File: src/rtl/mem_access_pkg.sv
// ============================================================================
// lca_pkg : shared encodings and widths for the LCA memory-access stage
// Revision: 1.0
// ============================================================================
`default_nettype none

package lca_pkg;

  localparam int WORD_W = 16;
  localparam int REG_AW = 3;

  typedef enum logic [2:0] {
    MEM_NONE = 3'd0,
    MEM_LW   = 3'd1,
    MEM_SW   = 3'd2,
    MEM_LM   = 3'd3,
    MEM_SM   = 3'd4
  } mem_op_e;

  typedef enum logic [0:0] {
    MA_IDLE  = 1'b0,
    MA_MULTI = 1'b1
  } ma_state_e;

endpackage

`default_nettype wire

File: src/rtl/mem_access_if.sv
// ============================================================================
// mem_access_if : pipeline, register-file and data-memory signals of mem_access
// Revision: 1.0
// ============================================================================
`default_nettype none

interface mem_access_if;
  import lca_pkg::*;

  logic              validIn;
  logic [2:0]        memOp;
  logic [WORD_W-1:0] ALUIn;
  logic [WORD_W-1:0] storeData;
  logic [7:0]        regList;
  logic [REG_AW-1:0] destIn;
  logic              regWrIn;
  logic [REG_AW-1:0] smRegAddr;
  logic [WORD_W-1:0] smRegData;
  logic [WORD_W-1:0] memAddr;
  logic [WORD_W-1:0] memWrData;
  logic              memWrEn;
  logic [WORD_W-1:0] memRdData;
  logic              stall;
  logic [WORD_W-1:0] MemData;
  logic [WORD_W-1:0] ALUOut;
  logic [REG_AW-1:0] destOut;
  logic              regWrOut;
  logic              validOut;

  modport slave (
    input  validIn, memOp, ALUIn, storeData, regList, destIn, regWrIn,
           smRegData, memRdData,
    output smRegAddr, memAddr, memWrData, memWrEn, stall,
           MemData, ALUOut, destOut, regWrOut, validOut
  );

  modport master (
    output validIn, memOp, ALUIn, storeData, regList, destIn, regWrIn,
           smRegData, memRdData,
    input  smRegAddr, memAddr, memWrData, memWrEn, stall,
           MemData, ALUOut, destOut, regWrOut, validOut
  );

endinterface

`default_nettype wire

File: src/rtl/mem_access_prio_enc8.sv
// ============================================================================
// prio_enc8 : lowest-set-bit encoder with empty and single-bit flags
// Revision: 1.0
// ============================================================================
`default_nettype none

module prio_enc8 (
  input  logic [7:0] mask_i,
  output logic [2:0] idx_o,
  output logic       none_o,
  output logic       single_o
);

  // Scan high to low so the lowest set bit wins.
  always_comb begin
    idx_o = 3'd0;
    for (int i = 7; i >= 0; i--) begin
      if (mask_i[i]) idx_o = 3'(i);
    end
  end

  assign none_o   = (mask_i == 8'd0);
  assign single_o = !none_o && ((mask_i & (mask_i - 8'd1)) == 8'd0);

endmodule

`default_nettype wire

File: src/rtl/mem_access.sv
// ============================================================================
// mem_access : LCA memory stage - LW/SW plus register-per-cycle LM/SM sequencing
// Revision: 1.0
// ============================================================================
`default_nettype none

module mem_access
  import lca_pkg::*;
(
  input  logic         clk,
  input  logic         reset,
  mem_access_if.slave  bus
);

  ma_state_e         state_q, state_d;
  logic [WORD_W-1:0] base_q, base_d;
  logic [7:0]        mask_q, mask_d;
  logic [2:0]        k_q, k_d;
  logic              isSm_q, isSm_d;
  logic [WORD_W-1:0] memData_q, memData_d;
  logic [WORD_W-1:0] aluOut_q, aluOut_d;
  logic [REG_AW-1:0] dest_q, dest_d;
  logic              regWr_q, regWr_d;
  logic              valid_q, valid_d;

  logic [7:0]        sel_mask;
  logic [7:0]        low_bit;
  logic [2:0]        pe_idx;
  logic              pe_none;
  logic              pe_single;
  logic              wr_en_raw;
  logic              stall_raw;

  assign sel_mask = (state_q == MA_IDLE) ? bus.regList : mask_q;
  assign low_bit  = 8'd1 << pe_idx;

  prio_enc8 u_prio (
    .mask_i   (sel_mask),
    .idx_o    (pe_idx),
    .none_o   (pe_none),
    .single_o (pe_single)
  );

  always_comb begin
    state_d       = state_q;
    base_d        = base_q;
    mask_d        = mask_q;
    k_d           = k_q;
    isSm_d        = isSm_q;
    memData_d     = memData_q;
    aluOut_d      = aluOut_q;
    dest_d        = dest_q;
    regWr_d       = 1'b0;
    valid_d       = 1'b0;
    bus.memAddr   = bus.ALUIn;
    bus.memWrData = bus.storeData;
    bus.smRegAddr = pe_idx;
    wr_en_raw     = 1'b0;
    stall_raw     = 1'b0;

    if (state_q == MA_IDLE) begin
      aluOut_d = bus.ALUIn;
      if (bus.validIn) begin
        valid_d = 1'b1;
        dest_d  = bus.destIn;
        regWr_d = bus.regWrIn;
        case (bus.memOp)
          MEM_LW: memData_d = bus.memRdData;
          MEM_SW: begin
            wr_en_raw = 1'b1;
            regWr_d   = 1'b0;
          end
          MEM_LM, MEM_SM: begin
            regWr_d = 1'b0;
            if (!pe_none) begin
              dest_d = pe_idx;
              if (bus.memOp == MEM_LM) begin
                memData_d = bus.memRdData;
                regWr_d   = 1'b1;
              end else begin
                bus.memWrData = bus.smRegData;
                wr_en_raw     = 1'b1;
              end
              // Offset 0 is consumed now, so the residual walk starts at k=1.
              if (!pe_single) begin
                stall_raw = 1'b1;
                state_d   = MA_MULTI;
                base_d    = bus.ALUIn;
                mask_d    = bus.regList & ~low_bit;
                k_d       = 3'd1;
                isSm_d    = (bus.memOp == MEM_SM);
              end
            end
          end
          default: ;
        endcase
      end
    end else begin
      bus.memAddr = base_q + {{(WORD_W-3){1'b0}}, k_q};
      valid_d     = 1'b1;
      dest_d      = pe_idx;
      if (isSm_q) begin
        bus.memWrData = bus.smRegData;
        wr_en_raw     = 1'b1;
      end else begin
        memData_d = bus.memRdData;
        regWr_d   = 1'b1;
      end
      mask_d = mask_q & ~low_bit;
      k_d    = k_q + 3'd1;
      if (pe_single) begin
        state_d = MA_IDLE;
        mask_d  = 8'd0;
        k_d     = 3'd0;
      end else begin
        stall_raw = 1'b1;
      end
    end
  end

  always_ff @(posedge clk or negedge reset) begin
    if (!reset) begin
      state_q   <= MA_IDLE;
      base_q    <= '0;
      mask_q    <= '0;
      k_q       <= '0;
      isSm_q    <= 1'b0;
      memData_q <= '0;
      aluOut_q  <= '0;
      dest_q    <= '0;
      regWr_q   <= 1'b0;
      valid_q   <= 1'b0;
    end else begin
      state_q   <= state_d;
      base_q    <= base_d;
      mask_q    <= mask_d;
      k_q       <= k_d;
      isSm_q    <= isSm_d;
      memData_q <= memData_d;
      aluOut_q  <= aluOut_d;
      dest_q    <= dest_d;
      regWr_q   <= regWr_d;
      valid_q   <= valid_d;
    end
  end

  // Reset gating keeps an aborted SM from writing during the reset window.
  assign bus.memWrEn  = wr_en_raw & reset;
  assign bus.stall    = stall_raw & reset;
  assign bus.MemData  = memData_q;
  assign bus.ALUOut   = aluOut_q;
  assign bus.destOut  = dest_q;
  assign bus.regWrOut = regWr_q;
  assign bus.validOut = valid_q;

endmodule

`default_nettype wire

File: src/flat_wrapper.sv
// flat-port wrapper written by rule: the top's interface ports become plain ports
module mem_access_flat import lca_pkg::*;
  (clk, reset, bus_validIn, bus_memOp, bus_ALUIn, bus_storeData, bus_regList, bus_destIn, bus_regWrIn, bus_smRegData, bus_memRdData, bus_smRegAddr, bus_memAddr, bus_memWrData, bus_memWrEn, bus_stall, bus_MemData, bus_ALUOut, bus_destOut, bus_regWrOut, bus_validOut);
  mem_access_if bus_i ();
  input  logic clk;
  input  logic reset;
  input wire logic [$bits(bus_i.validIn)-1:0] bus_validIn;
  input wire logic [$bits(bus_i.memOp)-1:0] bus_memOp;
  input wire logic [$bits(bus_i.ALUIn)-1:0] bus_ALUIn;
  input wire logic [$bits(bus_i.storeData)-1:0] bus_storeData;
  input wire logic [$bits(bus_i.regList)-1:0] bus_regList;
  input wire logic [$bits(bus_i.destIn)-1:0] bus_destIn;
  input wire logic [$bits(bus_i.regWrIn)-1:0] bus_regWrIn;
  input wire logic [$bits(bus_i.smRegData)-1:0] bus_smRegData;
  input wire logic [$bits(bus_i.memRdData)-1:0] bus_memRdData;
  output wire logic [$bits(bus_i.smRegAddr)-1:0] bus_smRegAddr;
  output wire logic [$bits(bus_i.memAddr)-1:0] bus_memAddr;
  output wire logic [$bits(bus_i.memWrData)-1:0] bus_memWrData;
  output wire logic [$bits(bus_i.memWrEn)-1:0] bus_memWrEn;
  output wire logic [$bits(bus_i.stall)-1:0] bus_stall;
  output wire logic [$bits(bus_i.MemData)-1:0] bus_MemData;
  output wire logic [$bits(bus_i.ALUOut)-1:0] bus_ALUOut;
  output wire logic [$bits(bus_i.destOut)-1:0] bus_destOut;
  output wire logic [$bits(bus_i.regWrOut)-1:0] bus_regWrOut;
  output wire logic [$bits(bus_i.validOut)-1:0] bus_validOut;
  assign bus_i.validIn = bus_validIn;
  assign bus_i.memOp = bus_memOp;
  assign bus_i.ALUIn = bus_ALUIn;
  assign bus_i.storeData = bus_storeData;
  assign bus_i.regList = bus_regList;
  assign bus_i.destIn = bus_destIn;
  assign bus_i.regWrIn = bus_regWrIn;
  assign bus_i.smRegData = bus_smRegData;
  assign bus_i.memRdData = bus_memRdData;
  assign bus_smRegAddr = bus_i.smRegAddr;
  assign bus_memAddr = bus_i.memAddr;
  assign bus_memWrData = bus_i.memWrData;
  assign bus_memWrEn = bus_i.memWrEn;
  assign bus_stall = bus_i.stall;
  assign bus_MemData = bus_i.MemData;
  assign bus_ALUOut = bus_i.ALUOut;
  assign bus_destOut = bus_i.destOut;
  assign bus_regWrOut = bus_i.regWrOut;
  assign bus_validOut = bus_i.validOut;
  mem_access u_core (.clk(clk), .reset(reset), .bus(bus_i));
endmodule
File: config.mk
export PLATFORM = ihp-sg13g2
export DESIGN_NAME = mem_access_flat
export DESIGN_NICKNAME = d
export VERILOG_FILES = /design/src/rtl/mem_access_pkg.sv /design/src/rtl/mem_access_if.sv /design/src/rtl/mem_access_prio_enc8.sv /design/src/rtl/mem_access.sv /design/src/flat_wrapper.sv
export SDC_FILE = /design/constraint.sdc
export NUM_CORES = 1
export LEC_CHECK = 0
export BUFFER_PORTS_ARGS = -buffer_cell sg13g2_buf_2
export CORE_MARGIN = 20
export CORE_UTILIZATION = 55
export CTS_CLUSTER_SIZE = 5
export DETAILED_ROUTE_END_ITERATION = 6
export PLACE_DENSITY = 0.89
export SYNTH_ARGS = -nofsm -noshare
export SYNTH_HDL_FRONTEND = slang
export SYNTH_SLANG_ARGS = --single-unit
File: constraint.sdc
create_clock -name clk -period 4.1 [get_ports clk]
set_clock_uncertainty 0.2 [all_clocks]
set_input_delay 0.82 -clock clk [delete_from_list [all_inputs] [get_ports clk]]
set_output_delay 0.82 -clock clk [all_outputs]
set_load 0.01 [all_outputs]
# Word level (Yosys, flattened, before mapping)
# Cells that the tools add are included.
# totals
rom_bits,0
ramBits,0
memories,0
in_bits,82
ff_bits,66
latchBits,0
# op_classes
n_lt_le_gt_ge,0
n_shift,1
multipliers,0
bitwise,9
add_sub_neg,3
reduce_logical,11
div_mod_pow,0
eq_ne,9
n_mux,57
# op_table
operator,n
$mux 16,12
$mux 8,7
$mux 3,18
$pmux 16 s2,1
$and 8x8->8,3
$mux 1,17
$add 16x3->16,1
$logic_not 8->1,2
$reduce_and 5->1,2
$not 8->8,1
$shl 1x3->8 const A,1
$sub 8x1->8 const B,1
$eq 3x2->1 const B,2
$ne 2x1->1 const B,2
$pmux 1 s2,2
$reduce_and 4->1,1
$reduce_bool 2->1,2
$add 3x1->3 const B,1
$eq 3x1->1 const B,1
$eq 3x3->1 const B,1
$ne 3x1->1 const B,1
$ne 3x2->1 const B,1
$not 1->1,3
$reduce_bool 3->1,1
5 further kinds,6

# Depth between registers and ports, before layout
# Gate-level depths: netlist (run 1).
# depth
word_depth,17
ltp_mapped,11

# Hierarchy
# Synthesis (run 1) repeated with hierarchy kept, for this count alone.
# hier_totals
hier_cells,367
area_unflattened_um2,6662.1
# modules_own_cells
mod,area_per_inst_um2,cells_each,instances
mem_access,6429.9,343,1
prio_enc8,232.2,24,1

# Least setup slack after synthesis (run 1)
# OpenSTA, ideal clock, no wires.
# synth_path
path_kind,input port to output port
startpoint,in bus_regList[4]
endpoint,out bus_memWrData[10]
arrival_ns,1.909
path_slack_ns,1.171
stages,10
cell_sequence,or3_1 -> o21ai_1 -> buf_4 -> and4_1 -> buf_2 -> nor2_1 -> a22oi_1 -> buf_2 -> buf_4 -> mux2_1
# synth_between
elab_chain_len,6
# synth_lines
element,line,text
start: declaration,flat_wrapper.sv:11,input wire logic [$bits(bus_i.regList)-1:0] bus_regList;
$mux 8,mem_access.sv:34,assign sel_mask = (state_q == MA_IDLE) ? bus.regList : mask_q;
$logic_not 8->1,mem_access_prio_enc8.sv:22,assign none_o = (mask_i == 8'd0);
$mux 16,mem_access.sv:75,if (!pe_none) begin
$mux 16,mem_access.sv:67,case (bus.memOp)
$mux 16,mem_access.sv:63,if (bus.validIn) begin
$mux 16,mem_access.sv:61,if (state_q == MA_IDLE) begin
end: declaration,flat_wrapper.sv:18,output wire logic [$bits(bus_i.memWrData)-1:0] bus_memWrData;
# Every way passes these cells.

# Worst setup path after layout (run 1)
# layout_path
startpoint,reg u_core.state_q
endpoint,out bus_memWrData[9]
# layout_between
elab_chain_len,6
# layout_lines
element,line,text
start: declaration,mem_access.sv:15,"ma_state_e state_q, state_d;"
start signal: assignment,mem_access.sv:134,state_q <= state_d;
$mux 8,mem_access.sv:34,
$logic_not 8->1,mem_access_prio_enc8.sv:22,
$mux 16,mem_access.sv:75,
$mux 16,mem_access.sv:67,
$mux 16,mem_access.sv:63,
$mux 16 *,mem_access.sv:61,
# Every way passes the cells marked *; elsewhere a longest branch is shown, timed or not.

==> flow_metrics.py, run 1 <==
metrics = {
    "power_and_ir_drop": {
        "p_int_mw": 2.192,
        "p_switching_mw": 0.9644,
        "vdd_drop_max_v": 0.003947,
        "pwr-share-clk_pct": 15.6,
        "powerDensity_nw_per_um2": 355.1,
        "p_leak_nw": 290.2,
        "comb_power_share_pct": 39.5,
        "swShare_pct": 30.55,
        "seqPwrFrac_pct": 44.8,
    },
    "detailed_routing": {
        "vias": 3673,
        "wl_metal2_mm": 8.347,
        "wl_mm": 16.85,
        "drt-pass1-iter-count": 4,
        "dr_wl_metal4_um": 763,
        "ant_nets": 0,
        "drc_errors": 0,
        "wire_per_inst_um": 27.99,
        "metal3_length_mm": 7.729,
        "first_iter_violations": 206,
        "vias_per_cell": 6.101,
    },
    "floorplan": {
        "die_area_um2": 23620,
        "chipHeight_um": 153.7,
        "pin_count": 156,
        "taps": 0,
        "initial_core_util_pct": 57.23,
        "die_w_um": 153.7,
        "core_area_um2": 12420,
        "num_rows": 29,
    },
    "clock_tree": {
        "clockBufferDepth": 2,
        "cts_hold_buf": 0,
        "clock_sinks": 65,
        "clkLatencyLatePin_ns": 0.33,
        "h-tree-depth": 4,
        "post-cts-setup-buffers": 0,
        "tritoncts": "built",
        "cts.clk_slew.worst_paths_ns": 0.03,
        "cts_resized": 0,
        "numCtsBuffers": 17,
        "clockRootBuffer": "buf_4",
    },
    "sta": {
        "layout_min_cycle_time_ns": 3.325,
        "max_freq_ghz": 0.3007,
        "setup_viol": 0,
        "worst_slew_pin_slew_ns": 0.3897,
        "tns_ns": 0,
        "hold_viol_final": 0,
        "rsz0062_at_grt": "no",
        "drv_fanout": 1,
        "drv_slew": 0,
        "finalCritPeriodShare_pct": 81.10,
        "relSlewSlack_pct": 84.46,
    },
    "global_routing": {
        "grt_usage_pct": 9.710,
        "globalRouteOverflowTotal": 0,
        "antenna_found_initial": 0,
        "grt_pass1_vias": 3744,
        "grt_pass1_wl_mm": 25.89,
        "grt_max_degree": 17,
    },
    "worst_setup_path": {
        "start_kind": "flop",
        "cp_top_family": "buffers and inverters",
        "crit_fanout": 8,
        "critPathKind": "reg2out",
        "crit_required_ns": 3.08,
        "cp_data_arrival_time_ns": 2.31,
        "path_buf_inv": 4,
        "crit_top_cell": "buf_1",
        "crit_slowest_cell": "and4_1",
        "cp-end-kind": "output pin",
        "path_cells": "buf_1 -> buf_1 -> nand2b_1 -> o21ai_1 -> and4_1 -> nor2_1 -> a22oi_1 -> buf_1 -> mux2_1 -> buf_2",
        "slowest_delay_ns": 0.29,
    },
    "synth": {
        "ys_warn_count": 1,
        "synth_area_leaders": "dfrbpq_1, mux2_1, a21oi_1, nor2_1, o21ai_1",
        "netlist_area_um2": 7107,
        "synth_common_cells": "mux2_1, dfrbpq_1, nor2_1",
        "synth-seq-cells": 65,
        "synth.distinct_cells": 33,
        "syn-instance-count": 410,
        "synth_most_common_cell": "mux2_1",
        "syn_avg_cell_area_um2": 17.33,
        "yosysTopAreaCellShare_pct": 44.81,
        "synth_nets": 492,
        "yosys.area.top_type": "dfrbpq_1",
        "ys_seq_area_share_pct": 44.81,
        "synth_flop_cell": "dfrbpq_1",
    },
    "placement": {
        "gp_congestion": 0.6583,
        "dp_hpwl_mm": 13.89,
        "io_buffers": 155,
        "dp_cells": 570,
    },
    "final_layout": {
        "n_antenna_cell": 0,
        "finalNetCount": 671,
        "stdcell_count": 602,
        "drive_gt1_share_pct": 29.40,
        "syn_to_final_growth_pct": 25.07,
    },
    "outcome": {
        "status": "finished with violations",
        "violations": "max-fanout violations",
    },
    "worst_hold_path": {
        "min-delay-path-class": "reg2reg",
    },
    "job": {
        "cap_viol_max_count": 0,
    },
}
-- power groups by stage --
stage                     clock [mW]  combinational (mW)  sequential (mW)
final                          0.493                1.25             1.42
after global routing           0.529                1.36             1.44
after CTS                      0.503                1.25             1.42
after detailed placement           0                1.24             1.42
after global placement             0                1.21             1.41
after floorplan                    0               0.819             1.42
-- worst reg2reg max path, delay by kind of cell (launching register included) --
family / cells / stage delay [ns]
DFF: 1 / 0.19
and+or+nand+nor: 3 / 0.48
buffers and inverters: 3 / 0.56
AOI/OAI and AO/OA: 3 / 0.70
-- area by class of cell --
class	instances	area (µm²)
inverter	19	103.4
fill	545	3529
sequential	65	3184
clock inverter	15	81.65
timing repair buffer	191	1667
multi-input combinational	295	3460
clock buffer	17	391.9
-- cell families (layout without fill, tap and decap cells) --
group                     Yosys count  count (layout)  share of synthesized area, %
and+or+nand+nor                   126             126                         15.70
AOI/OAI and AO/OA                  84              84                         12.25
muxes                              66              66                         16.85
DFF                                65              65                         44.81
buffers and inverters              50             242                         6.510
xor gates and xnor gates           19              19                         3.881
-- worst paths after layout --
| path | startpoint | to | slack (ns) | cells past startpoint |
|---|---|---|---|---|
| worst max-delay path | u_core.state_q | bus_memWrData[9] | 0.77 | 10 |
| worst min-delay path | u_core.bus.ALUOut[8] | u_core.bus.ALUOut[8] | 0.12 | 1 |
| worst max register to register | u_core.state_q | u_core.mask_q[1] | 1.83 | 9 |
| worst min register to register | u_core.bus.ALUOut[8] | u_core.bus.ALUOut[8] | 0.12 | 1 |
| max in group asynchronous | reset | u_core.bus.ALUOut[5] | 2.28 | 5 |
| min in group asynchronous | reset | u_core.mask_q[2] | 0.52 | 1 |
-- routing by layer --
layer	share of wire, %	global-route usage (%)
Metal5	0.036	0
Metal4	4.5	0.1165
Metal2	50	24.45
Metal3	46	15.38
-- stage by stage --
step / cell area, µm² / utilization, % / hold WS [ns] / power [mW] / setup WS [ns]
floorplan: 7107 / - / 0.1092 / 2.234 / 1.171
global placement: 8415 / 67.77 / 0.1077 / 2.617 / 0.9013
detailed placement: 8415 / 67.77 / 0.1088 / 2.666 / 0.8321
CTS: 8889 / 71.58 / 0.1199 / 3.172 / 0.7988
global route: 8889 / 71.58 / 0.1243 / 3.331 / 0.6350
finish: 8889 / 71.58 / 0.1160 / 3.157 / 0.7749
-- cells in the final DEF (no fill, tap or decap), types with 2 or more instances in the layout --
cell and n:
xor2_1 8, or2_1 3, inv_1 34, nand3_1 10
nand2b_1 6, nor2_1 36, and4_1 2, a21o_1 12
buf_2 155, nand4_1 4, a22oi_1 9, nor3_1 8
buf_8 16, o21ai_1 23, xnor2_1 11, nand3b_1 5
dfrbpq_1 65, buf_1 36, a21oi_1 31, nor2b_1 10
a221oi_1 8, mux2_1 66, and3_1 4, nor3_2 2
nand2_1 26, and2_1 6
-- sequential cells by signal, summed over array words and instances (netlist names), 3 cells and up --
name,flops
u_core.k_q,3
u_core.bus.destOut,3
u_core.bus.ALUOut,16
u_core.base_q,16
u_core.mask_q,7
u_core.bus.MemData,16
Power figures use the tool's default switching activity.
==> run 2: changes to the inputs <==
Settings changed: ABC_AREA set to 1, CORE_UTILIZATION 55 to 51, PLACE_DENSITY 0.89 to 0.84.
Clock period 4.1 ns to 3.48 ns, I/O delays scaled along.
==> run 2 against run 1 <==
The run still ends with max-fanout violations unresolved. Synthesized cell count is 13% higher. Hold slack worse by 0.028 ns. Worst setup slack worse by 0.44 ns. Wire length is 3.2% lower. Critical path depth is 4 higher. Sequential power is 15% higher. Global-route usage is 0.53 points lower. Register-to-register slack worse by 1.1 ns. Utilization is 2.7 points lower. Total power is 17% higher. Critical path type unchanged.
==> flow_metrics.py, run 2 <==
metrics = {
    "synth": {
        "yosysTopAreaCellShare_pct": 47.55,
        "syn_avg_cell_area_um2": 14.40,
        "ys_warn_count": 1,
        "syn-instance-count": 465,
        "yosys.area.top_type": "dfrbpq_1",
        "synth_area_leaders": "dfrbpq_1, o21ai_1, nand2_1, mux2_1, inv_1",
        "ys_seq_area_share_pct": 47.55,
        "synth.distinct_cells": 25,
        "netlist_area_um2": 6697,
        "synth_common_cells": "o21ai_1, nand2_1, inv_1",
        "synth_most_common_cell": "o21ai_1",
        "synth-seq-cells": 65,
        "synth_flop_cell": "dfrbpq_1",
        "synth_nets": 547,
    },
    "outcome": {
        "violations": "max-fanout violations",
        "status": "finished with violations",
    },
    "clock_tree": {
        "numCtsBuffers": 17,
        "tritoncts": "built",
        "cts_resized": 0,
        "clkLatencyLatePin_ns": 0.32,
        "h-tree-depth": 4,
        "cts_hold_buf": 0,
        "clock_sinks": 65,
        "clockRootBuffer": "buf_4",
        "cts.clk_slew.worst_paths_ns": 0.03,
        "clockBufferDepth": 2,
        "post-cts-setup-buffers": 0,
    },
    "worst_setup_path": {
        "critPathKind": "reg2out",
        "start_kind": "flop",
        "cp_data_arrival_time_ns": 2.25,
        "crit_fanout": 8,
        "crit_required_ns": 2.58,
        "cp-end-kind": "output pin",
    },
    "final_layout": {
        "finalNetCount": 736,
        "multi_input_area_um2": 2914,
        "ff_latch_area_um2": 3184,
        "drive_gt1_share_pct": 27.14,
        "layout.cells.most_common": "buf_2",
        "syn_to_final_growth_pct": 28.72,
        "n_fill_cell": 631,
        "n_antenna_cell": 0,
        "postLayoutCellArea_um2": 8620,
        "layout_common_cells": "buf_2, inv_1, o21ai_1",
    },
    "sta": {
        "drv_fanout": 1,
        "layout_min_cycle_time_ns": 3.145,
        "hold_viol_final": 0,
        "worst_slew_pin_slew_ns": 0.3645,
        "timing.final.ws_setup_ns": 0.3346,
        "max_freq_ghz": 0.3179,
        "finalCritPeriodShare_pct": 90.39,
        "drv_slew": 0,
        "whs_ns": 0.08792,
        "rsz0062_at_grt": "no",
        "setup_viol": 0,
        "tns_ns": 0,
        "relSlewSlack_pct": 85.46,
    },
    "detailed_routing": {
        "vias": 3762,
        "vias_per_cell": 5.640,
        "drc_errors": 0,
        "drt-pass1-iter-count": 4,
        "ant_nets": 0,
        "first_iter_violations": 249,
        "wl_mm": 16.31,
        "wire_per_inst_um": 24.45,
    },
    "power_and_ir_drop": {
        "pwr-share-clk_pct": 15.7,
        "p_int_mw": 2.503,
        "seqPwrFrac_pct": 44.5,
        "p_switching_mw": 1.181,
        "swShare_pct": 32.06,
        "powerDensity_nw_per_um2": 427.5,
        "comb_power_share_pct": 39.8,
        "vdd_drop_max_v": 0.008590,
        "p_leak_nw": 298.8,
    },
    "global_routing": {
        "grt_pass1_vias": 3810,
        "globalRouteOverflowTotal": 0,
        "antenna_found_initial": 0,
        "grt_pass1_wl_mm": 24.94,
        "grt_max_degree": 17,
        "grt_usage_pct": 9.181,
    },
    "job": {
        "cap_viol_max_count": 0,
    },
    "floorplan": {
        "initial_core_util_pct": 53.48,
        "chipHeight_um": 154.6,
        "die_area_um2": 23900,
        "die_w_um": 154.6,
        "pin_count": 156,
        "core_area_um2": 12520,
        "taps": 0,
        "num_rows": 29,
    },
    "placement": {
        "dp_hpwl_mm": 13.35,
        "post_dp_cell_area_um2": 8147,
        "pre_cts_ws_ns": 0.5039,
        "gp_congestion": 0.6219,
        "io_buffers": 155,
    },
    "worst_hold_path": {
        "min-delay-path-class": "reg2reg",
    },
}
-- run 2: cell count changes after synthesis, moves of 7 or more --
cell | before | now
a21o_1 | 12 | 1
nand2_1 | 26 | 79
xor2_1 | 8 | 1
xnor2_1 | 11 | 2
inv_1 | 19 | 67
nand3_1 | 10 | 17
a22oi_1 | 9 | 19
o21ai_1 | 23 | 81
a221oi_1 | 8 | 0
nand2b_1 | 6 | 19
mux2_1 | 66 | 22
nor2b_1 | 10 | 1
a21oi_1 | 31 | 17
-- run 2: final cells by class --
type	count	share of cell area [%]
inverter	67	4.231
clock buffer	17	4.546
multi-input combinational	310	33.80
timing repair buffer	193	19.53
sequential	65	36.94
clock inverter	15	0.9472
-- run 2: worst paths after layout --
| kind | cells after the start | start | to | slack [ns] |
|---|---|---|---|---|
| worst max-delay path | 14 | u_core.state_q | bus_memWrData[2] | 0.33 |
| worst min-delay path | 2 | u_core.bus.destOut[0] | u_core.bus.destOut[0] | 0.09 |
| worst max register to register | 17 | u_core.state_q | u_core.base_q[7] | 0.73 |
| worst min register to register | 2 | u_core.bus.destOut[0] | u_core.bus.destOut[0] | 0.09 |
| max in group asynchronous | 4 | reset | u_core.base_q[10] | 1.90 |
| min in group asynchronous | 1 | reset | u_core.bus.ALUOut[6] | 0.38 |
-- run 2: power by group through the flow --
stage	sequential (mW)	clock [mW]	combinational, mW
floorplan	1.66	0	0.858
global placement	1.64	0	1.42
detailed placement	1.65	0	1.46
CTS	1.64	0.586	1.48
global route	1.67	0.617	1.62
finish	1.64	0.577	1.47
-- run 2: critical path, stage by stage (launching register included) --
cell      delay [ns]
dfrbpq_1        0.23
buf_1           0.16
buf_1           0.19
mux2_1          0.24
nor2_1          0.07
nand2_1         0.08
nor2_2          0.11
nor2_1          0.07
nand2_1         0.12
buf_2           0.15
buf_1           0.17
nand2b_1        0.10
o21ai_1         0.06
o21ai_1         0.08
buf_2           0.10
-- run 2: metal layers --
metal / vias to the layer above / global-route usage, % / wire length [µm]
Metal1: 1966 / - / -
Metal3: 122 / 14.99 / 7368
Metal5: - / 0 / 20
Metal4: 3 / 0.01929 / 630
Metal2: 1671 / 22.60 / 8287
-- run 2: cells by family after synthesis --
family	synth area share (%)
buf+inv	8.942
mux	5.961
compound gates	16.54
flops	47.55
xor+xnor	0.6503
simple gates	20.35
-- run 2: per-stage QoR --
stage	util [%]	instances	power, mW
2_1_floorplan	-	465	2.519
3_3_place_gp	65.05	635	3.058
3_5_place_dp	65.05	635	3.113
4_1_cts	68.84	667	3.707
5_1_grt	68.84	667	3.909
6_report	68.84	667	3.685
